[src/rtl/fetch_top.sv]
// fetch_top: IF stage owning the PC, issuing synchronous imem reads and predicting JAL/B-type in-stage.
// Define FETCH_BHT_EN for a 2-bit BHT predictor; otherwise static BTFN on B-type.
module fetch_top #(
   parameter logic [31:0] RESET_PC  = 32'h0000_0000,
   parameter int unsigned BHT_DEPTH = 64
) (
   input  logic        clk,
   input  logic        rst,
   output logic [31:0] imem_addr,
   input  logic [31:0] imem_rdata,
   input  logic        intrlock_bubble,
   input  logic        ex_branch_flush,
   input  logic [31:0] ex_redirect_pc,
   input  logic        ex_bht_upd_vld,
   input  logic [31:0] ex_bht_upd_pc,
   input  logic        ex_bht_upd_taken,
   output logic [31:0] if_inst,
   output logic [31:0] if_pc,
   output logic        if_branch_taken,
   output logic [31:0] if_branch_nt_pc
);

   localparam logic [31:0] BUBBLE = 32'h0000_0013;
   localparam logic [6:0]  OP_JAL = 7'b1101111;
   localparam logic [6:0]  OP_BR  = 7'b1100011;

   logic [31:0] pc_q;
   logic [31:0] pc_nxt;
   logic [31:0] inst;
   logic [31:0] b_imm;
   logic [31:0] j_imm;
   logic [31:0] target;
   logic        pred_q;
   logic        hold_q;
   logic        is_jal;
   logic        is_br;
   logic        br_pred;
   logic        cur_pred;
   logic        pred_eff;
   logic        kill;
   logic        unused_bht;

   assign inst     = imem_rdata;
   assign is_jal   = (inst[6:0] == OP_JAL);
   assign is_br    = (inst[6:0] == OP_BR);
   assign b_imm    = {{19{inst[31]}}, inst[31], inst[7], inst[30:25], inst[11:8], 1'b0};
   assign j_imm    = {{11{inst[31]}}, inst[31], inst[19:12], inst[20], inst[30:21], 1'b0};
   assign target   = is_jal ? (pc_q + j_imm) : (pc_q + b_imm);
   assign cur_pred = is_jal | (is_br & br_pred);
   // A held prediction stays authoritative for the whole stall so a BHT update cannot flip it.
   assign pred_eff = hold_q ? pred_q : cur_pred;

`ifdef FETCH_BHT_EN
   localparam int unsigned IDX_W = $clog2(BHT_DEPTH);

   logic [1:0]       bht [BHT_DEPTH];
   logic [IDX_W-1:0] rd_idx;
   logic [IDX_W-1:0] upd_idx;

   assign rd_idx     = pc_q[IDX_W+1:2];
   assign upd_idx    = ex_bht_upd_pc[IDX_W+1:2];
   assign br_pred    = bht[rd_idx][1];
   assign unused_bht = ^ex_bht_upd_pc;

   always_ff @(posedge clk) begin
      if (rst) begin
         for (int unsigned i = 0; i < BHT_DEPTH; i++) begin
            bht[i[IDX_W-1:0]] <= 2'b01;
         end
      end else if (ex_bht_upd_vld) begin
         if (ex_bht_upd_taken) begin
            if (bht[upd_idx] != 2'b11) bht[upd_idx] <= bht[upd_idx] + 2'd1;
         end else begin
            if (bht[upd_idx] != 2'b00) bht[upd_idx] <= bht[upd_idx] - 2'd1;
         end
      end
   end
`else
   assign br_pred    = inst[31];
   assign unused_bht = ^{ex_bht_upd_vld, ex_bht_upd_pc, ex_bht_upd_taken};
`endif

   always_comb begin
      pc_nxt = pc_q + 32'd4;
      if (rst)                  pc_nxt = RESET_PC;
      else if (ex_branch_flush) pc_nxt = ex_redirect_pc;
      else if (intrlock_bubble) pc_nxt = pc_q;
      else if (pred_eff)        pc_nxt = target;
      pc_nxt[1:0] = 2'b00;
   end

   assign kill            = rst | ex_branch_flush;
   assign imem_addr       = pc_nxt;
   assign if_inst         = kill ? BUBBLE : inst;
   assign if_pc           = rst ? RESET_PC : pc_q;
   assign if_branch_nt_pc = rst ? (RESET_PC + 32'd4) : (pc_q + 32'd4);
   assign if_branch_taken = ~kill & pred_eff;

   always_ff @(posedge clk) begin
      if (rst) begin
         pc_q   <= RESET_PC;
         pred_q <= 1'b0;
         hold_q <= 1'b0;
      end else begin
         pc_q <= pc_nxt;
         if (ex_branch_flush) begin
            hold_q <= 1'b0;
         end else if (intrlock_bubble) begin
            if (!hold_q) begin
               pred_q <= cur_pred;
               hold_q <= 1'b1;
            end
         end else begin
            hold_q <= 1'b0;
         end
      end
   end

endmodule
[config.mk]
export PLATFORM = ihp-sg13g2
export DESIGN_NAME = fetch_top
export DESIGN_NICKNAME = d
export VERILOG_FILES = /design/src/rtl/fetch_top.sv
export SDC_FILE = /design/constraint.sdc
export NUM_CORES = 1
export LEC_CHECK = 0
export BUFFER_PORTS_ARGS = -buffer_cell sg13g2_buf_2
export CAP_MARGIN = 5
export CORE_AREA = 35 35 219 222
export CTS_BUF_LIST = sg13g2_buf_8 sg13g2_buf_16
export CTS_CLUSTER_SIZE = 6
export DETAILED_ROUTE_END_ITERATION = 10
export DIE_AREA = 0 0 254 257
export MAX_ROUTING_LAYER = Metal4
export PLACE_DENSITY = 0.63
export SLEW_MARGIN = 5
export SYNTH_ARGS = -nofsm -noshare
export SYNTH_HDL_FRONTEND = slang
export SYNTH_SLANG_ARGS = --single-unit
[constraint.sdc]
create_clock -name clk -period 2.1 [get_ports clk]
set_input_delay 0.105 -clock clk [delete_from_list [all_inputs] [get_ports clk]]
set_output_delay 0.105 -clock clk [all_outputs]
set_load 0.005 [all_outputs]
==> flow_summary.toml, run 1 <==
[flow_run]
cap_viol_max_count = 0

[floorplan]
chipWidth_um = 254
nWellTaps = 0
coreArea_um2 = 33400
dieArea_um2 = 65300
initial_core_util_pct = 30.1
rows = 48
die_h_um = 257
floorplan.io_pins = 231

[clock_network]
cts.sinks = 32
cts_tree = "built"
insertion_delay_ns = 0.18
numCtsBuffers = 9
h-tree-depth = 3
cts_buffer_depth = 2
hold_buffers = 0
cts-root-buf = "buf_8"
clk_pin_slew_worst_paths_ns = 0.03

[global_route]
grt_pass1_wl_um = 54000
antenna_found_initial = 0
grt_usage_pct = 10.0
grt-ovfl-total = 0
grt_max_degree = 9
grt_pass1_vias = 7655

[worst_setup_path]
crit_arrival_ns = 2.30
cp-start-kind = "register"
reg2reg_from = "pc_q[3]$_SDFF_PP0_"
ff2ff_path_depth = 17
r2r-end = "pc_q[30]$_SDFF_PP0_"
end_kind = "output pin"
cp_max_fo = 4
required_ns = 2.00
critical_path_class = "register to output pin"
r2r_slack_ns = -0.15

[timing]
max-slew-margin-rel_pct = 81.0
hold_violations = 0
timing.fmax_ghz = 0.417
finalMaxSlewViolations = 0
setup_viol = 33
fin_skew_ns = 0.00663
fin_crit_ns = 2.40
fin_ws_ns = -0.300
worstMarginPinSlew_ns = 0.477
drv_fanout = 0
hold_ws_ns = 0.106
rsz0062_at_grt = "true"
fin_crit_sh_pct = 114

[final_layout]
drive_gt1_share_pct = 23.1
diodes = 0
final_util_pct = 41.9
fin_nets = 1426
stdcell_area_um2 = 14000
fillers = 2264
area_growth_pct = 39.2

[min_path]
whs_endpoint = "pc_q[30]$_SDFF_PP0_"
hold_start = "ex_redirect_pc[30]"
whs_path_depth = 3
worstHoldPathType = "input pin to register"

[detailed_routing]
drtPass1Iterations = 4
num_vias = 7725
ant_nets = 0
wl_per_cell_um = 28.4
wl_um = 37500
drcViolationCount = 0
first_iter_violations = 434
via_per_inst = 5.84

[run_status]
violations = "setup timing"
status = "complete, but fails checks"

[synth]
yosysWarnings = 1
synth_cell_types = 36
syn_inst = 926
ys_ff_latch = 32
synthesis.area_um2 = 10000
synth_area_leaders = "dfrbpq_1, nor2_1, buf_1"
avgSynthCellArea_um2 = 10.8
synth_top_area_share_pct = 15.6
yosys.area.top_type = "dfrbpq_1"
synth_sequential_area_ratio_pct = 15.6

[placed_design]
gp_congestion = 0.715
dpl_cell_area_um2 = 12900
dpl_worst_slack_ns = -0.215
port_buffers = 188
dp_hpwl_um = 31700

[power]
power.internal_w = 0.00154
power.density_nw_per_um2 = 159
netSwitchingFraction_pct = 30.6
irDropWorstVdd_mv = 6.97
power_switching_w = 0.000678
p_comb_share_pct = 36.0
power_frac_seq_pct = 40.7
clkPwrFrac_pct = 23.4
p_leak_nw = 1260
[layer usage]
layer / track usage, % / up-vias / routed length (um)
Metal4: 0.0787 / 0 / 1450
Metal1: - / 3915 / -
Metal5: - / - / 0
Metal2: 18.2 / 3593 / 19700
Metal3: 11.4 / 217 / 16400
[worst max path at each step]
stage                       startpoint             endpoint  slack [ns]  cells after the start
floorplan                imem_rdata[4]  pc_q[24]$_SDFF_PP0_       -0.02                     15
global placement         imem_rdata[4]        imem_addr[14]       -0.23                     16
detailed placement       imem_rdata[4]        imem_addr[14]       -0.21                     16
CTS                 pc_q[2]$_SDFF_PP0_        imem_addr[22]       -0.28                     13
global route        pc_q[3]$_SDFF_PP0_        imem_addr[24]       -0.50                     13
finish              pc_q[3]$_SDFF_PP0_        imem_addr[24]       -0.30                     13
[what timing repair did]
action | in CTS | in global routing
setup buffers | 55 | 25
gates cloned | 0 | 0
endpoints found under the setup margin | 38 | 60
pin swaps | 60 | 58
gates resized for setup | 49 | 48
[cell usage after synthesis]
library cell / count
nor2_1: 126
buf_8: 2
nor3_1: 33
or2_1: 14
a22oi_1: 15
mux2_1: 18
nor4_1: 31
o21ai_1: 63
or3_1: 9
xnor2_1: 47
nor2_2: 1
nor4_2: 1
buf_1: 96
a21oi_1: 74
buf_2: 7
xor2_1: 18
or4_1: 3
a221oi_1: 16
tiehi: 1
nand2_1: 77
buf_4: 2
nand3_1: 34
and4_1: 12
and2_1: 52
nand3b_1: 10
nor2b_1: 24
nor3_2: 1
dfrbpq_1: 32
a21o_1: 10
inv_1: 39
nand2b_1: 21
nand4_1: 19
nand2_2: 1
mux2_2: 1
tielo: 1
and3_1: 15
[power by group through the flow]
stage                     combinational, W  clock, W  sequential (W)
after floorplan                   0.000441         0        0.000881
after global placement            0.000730         0        0.000904
after detailed placement          0.000737         0        0.000905
after CTS                         0.000776  0.000531        0.000900
after global routing              0.000876  0.000555        0.000905
final                             0.000797  0.000518        0.000901
[area by class of cell]
| class | instances | area, um2 | share of cell area (%) |
|---|---|---|---|
| Clock buffer | 9 | 212 | 1.52 |
| Multi-Input combinational cell | 746 | 7790 | 55.8 |
| Timing Repair Buffer | 458 | 3890 | 27.9 |
| Tie cell | 38 | 276 | 1.98 |
| Sequential cell | 32 | 1570 | 11.3 |
| Inverter | 39 | 212 | 1.52 |
[sequential cells by signal, summed over array words and instances (netlist names)]
signal and cells:
pred_q 1, pc_q 30, hold_q 1
[layout by cell type (no fill, tap or decap), types with 32 or more instances in the layout]
cell and count:
nand2_1 69, xnor2_1 47, nor2_1 119, a21oi_1 53
tiehi 32, buf_2 214, inv_1 39, nand3_1 34
and2_1 51, buf_1 232, o21ai_1 63
[kinds of logic after synthesis]
kind of cell / count (synthesis) / share of synthesized area, %
compound gates: 178 / 17.6
xor+xnor: 65 / 9.41
buf+inv: 146 / 10.5
flops: 32 / 15.6
mux: 19 / 3.46
other cells: 2 / 0.145
simple gates: 484 / 43.3
[critical path, stage by stage (launching register included)]
cell and delay, ns:
dfrbpq_2 0.20, nand3_1 0.10, a221oi_1 0.19, a22oi_1 0.15, o21ai_1 0.14, buf_2 0.12, nand4_1 0.13, and4_2 0.17
nor4_2 0.19, nor2_2 0.09, a221oi_1 0.24, or4_1 0.18, and4_1 0.15, buf_2 0.09
[per-stage QoR]
step           std cells  TNS, ns  total power, W
2_1_floorplan        962  -0.0459         0.00132
3_3_place_gp        1272    -3.88         0.00163
3_5_place_dp        1272    -3.48         0.00164
4_1_cts             1326    -4.87         0.00221
5_1_grt             1322   -11.85         0.00234
6_report            1322    -5.32         0.00222
Note: power is estimated with default switching activity, not from simulation.
==> run 2, diff against run 1 <==
==> constraint.sdc (replaced) <==
create_clock -name clk -period 2.1 [get_ports clk]
set_input_delay 0.42 -clock clk [delete_from_list [all_inputs] [get_ports clk]]
set_output_delay 0.42 -clock clk [all_outputs]
set_load 0.005 [all_outputs]
==> run 2 against run 1 <==
Against the previous run: die area unchanged; largest power group is now combinational cells; final cell count increased by 10%; non-clock buffer count grew 136; first-iteration DRC count is 10% higher; the flow still finishes with violations (setup timing); via count increased by 6.2%; highest routed layer unchanged; critical path depth increased by 3; flip-flop and latch count is the same; critical path type is now input pin to output pin; clock skew increased by 0.0017 ns; total power is 5.1% higher; worst hold slack better by 0.27 ns; setup slack got worse by 0.55 ns.
==> flow_summary.toml, run 2 (synthesis gave the netlist of run 1 again) <==
[worst_setup_path]
cp_max_fo = 5
slowest_stage = "a221oi_1"
slowest_delay_ns = 0.27
end_kind = "output pin"
path_cells = "buf_16 -> nand3b_1 -> buf_4 -> buf_2 -> nor3_2 -> mux2_2 -> xnor2_1 -> buf_1 -> a21oi_2 -> and4_2 -> or4_1 -> a21oi_1 -> a221oi_1 -> or4_1 -> and4_1 -> buf_2"
critical_path_class = "input pin to output pin"
crit_arrival_ns = 2.53
cp-start-kind = "input pin"
required_ns = 1.68

[clock_network]
numCtsBuffers = 9
h-tree-depth = 3
cts-root-buf = "buf_8"
hold_buffers = 0
insertion_delay_ns = 0.18
cts_tree = "built"
cts.sinks = 32
cts_buffer_depth = 2
clk_pin_slew_worst_paths_ns = 0.03

[floorplan]
nWellTaps = 0
rows = 48
die_h_um = 257
initial_core_util_pct = 30.1
floorplan.io_pins = 231
coreArea_um2 = 33400
dieArea_um2 = 65300
chipWidth_um = 254

[power]
irDropWorstVdd_mv = 6.79
power_switching_w = 0.000721
netSwitchingFraction_pct = 31.0
power.internal_w = 0.00161
clkPwrFrac_pct = 22.9
power_frac_seq_pct = 38.6
p_comb_share_pct = 38.6
p_leak_nw = 1180
power.density_nw_per_um2 = 150
finalPower_w = 0.00233

[flow_run]
cap_viol_max_count = 0

[placed_design]
port_buffers = 188
dp_hpwl_um = 32500
dpl_cell_area_um2 = 13900
gp_congestion = 0.703

[timing]
hold_violations = 0
fin_crit_sh_pct = 141
fin_crit_ns = 2.95
drv_fanout = 0
worstMarginPinSlew_ns = 0.339
rsz0062_at_grt = "true"
setup_viol = 64
fin_ws_ns = -0.851
timing.fmax_ghz = 0.339
fin_skew_ns = 0.00836
final.setup.tns_ns = -24.60
max-slew-margin-rel_pct = 86.5
hold_ws_ns = 0.373
finalMaxSlewViolations = 0

[final_layout]
reg_top3 = "pc_q (30), hold_q (1), pred_q (1)"
area_growth_pct = 54.4
layout_commonest_cell = "buf_1"
top_register = "pc_q"
drive_gt1_share_pct = 26.6
stdcell_area_um2 = 15500
diodes = 0
fin_nets = 1562
largest_register_ffs = 30
final_cell_mix = "buf_1, buf_2, nor2_1"

[detailed_routing]
ant_nets = 0
via_per_inst = 5.62
wl_per_cell_um = 27.0
num_vias = 8201
first_iter_violations = 479
drcViolationCount = 0
drtPass1Iterations = 4
wl_um = 39400

[global_route]
antenna_found_initial = 0
globalRoutemetal4Util_pct = 0.354
grt_usage_pct = 10.6
metal3_usage_pct = 12.6
grt_pass1_wl_um = 57200
grt_max_degree = 9
grt-busiest-layer = "Metal2"
grt_pass1_vias = 8206
grtUsagemetal2_pct = 18.3
grt-ovfl-total = 0

[run_status]
status = "complete, but fails checks"
violations = "setup timing"

[min_path]
worstHoldPathType = "register to register"
[run 2: cell type report]
class	instances	area [um2]
Multi-Input combinational cell	746	7930
Fill cell	2205	17900
Timing Repair Buffer	594	5270
Clock buffer	9	212
Inverter	39	214
Tie cell	38	276
Sequential cell	32	1580
[run 2: power groups by stage]
stage	Combinational, W	Sequential, W	Clock, W
4_1_cts	0.000877	0.000895	0.000549
2_1_floorplan	0.000449	0.000881	0
3_5_place_dp	0.000796	0.000900	0
6_report	0.000899	0.000898	0.000532
3_3_place_gp	0.000788	0.000899	0
5_1_grt	0.000987	0.000901	0.000583
[run 2: timing repair]
item | CTS | global route
resized for setup | 86 | 81
endpoints found under the setup margin | 70 | 74
pin swaps | 86 | 75
cloned | 0 | 0
setup buffers | 137 | 42
[run 2: metrics by stage]
step / utilization [%] / std cells / worst slack (ns)
finish: 46.4 / 1458 / -0.851
global route: 46.4 / 1458 / -1.01
CTS: 45.6 / 1465 / -0.771
detailed placement: 41.8 / 1386 / -0.904
global placement: 41.8 / 1386 / -0.858
floorplan: - / 962 / -0.649
[run 2: path summary, 6_finish.rpt]
check	cells after the start	start	endpoint	slack (ns)
min reg2reg	4	pred_q$_SDFFE_PP0P_	pred_q$_SDFFE_PP0P_	0.37
min	4	pred_q$_SDFFE_PP0P_	pred_q$_SDFFE_PP0P_	0.37
max	16	imem_rdata[4]	imem_addr[24]	-0.85
max reg2reg	21	pc_q[2]$_SDFF_PP0_	pc_q[22]$_SDFF_PP0_	-0.65
[run 2: metal layers]
metal	part of all wire [%]	routed length, um	vias up
Metal2	51	20100	3758
Metal1	-	-	4194
Metal4	4.1	1630	0
Metal3	45	17700	249
Metal5	0	0	-
[run 2: worst max-delay path: cells and delay by family]
| family | cells | cell delay, ns |
|---|---|---|
| AND/OR/NAND/NOR | 6 | 0.87 |
| buffers and inverters | 5 | 0.43 |
| AO/OA/AOI/OAI | 3 | 0.41 |
| multiplexers | 1 | 0.22 |
| XOR/XNOR | 1 | 0.16 |
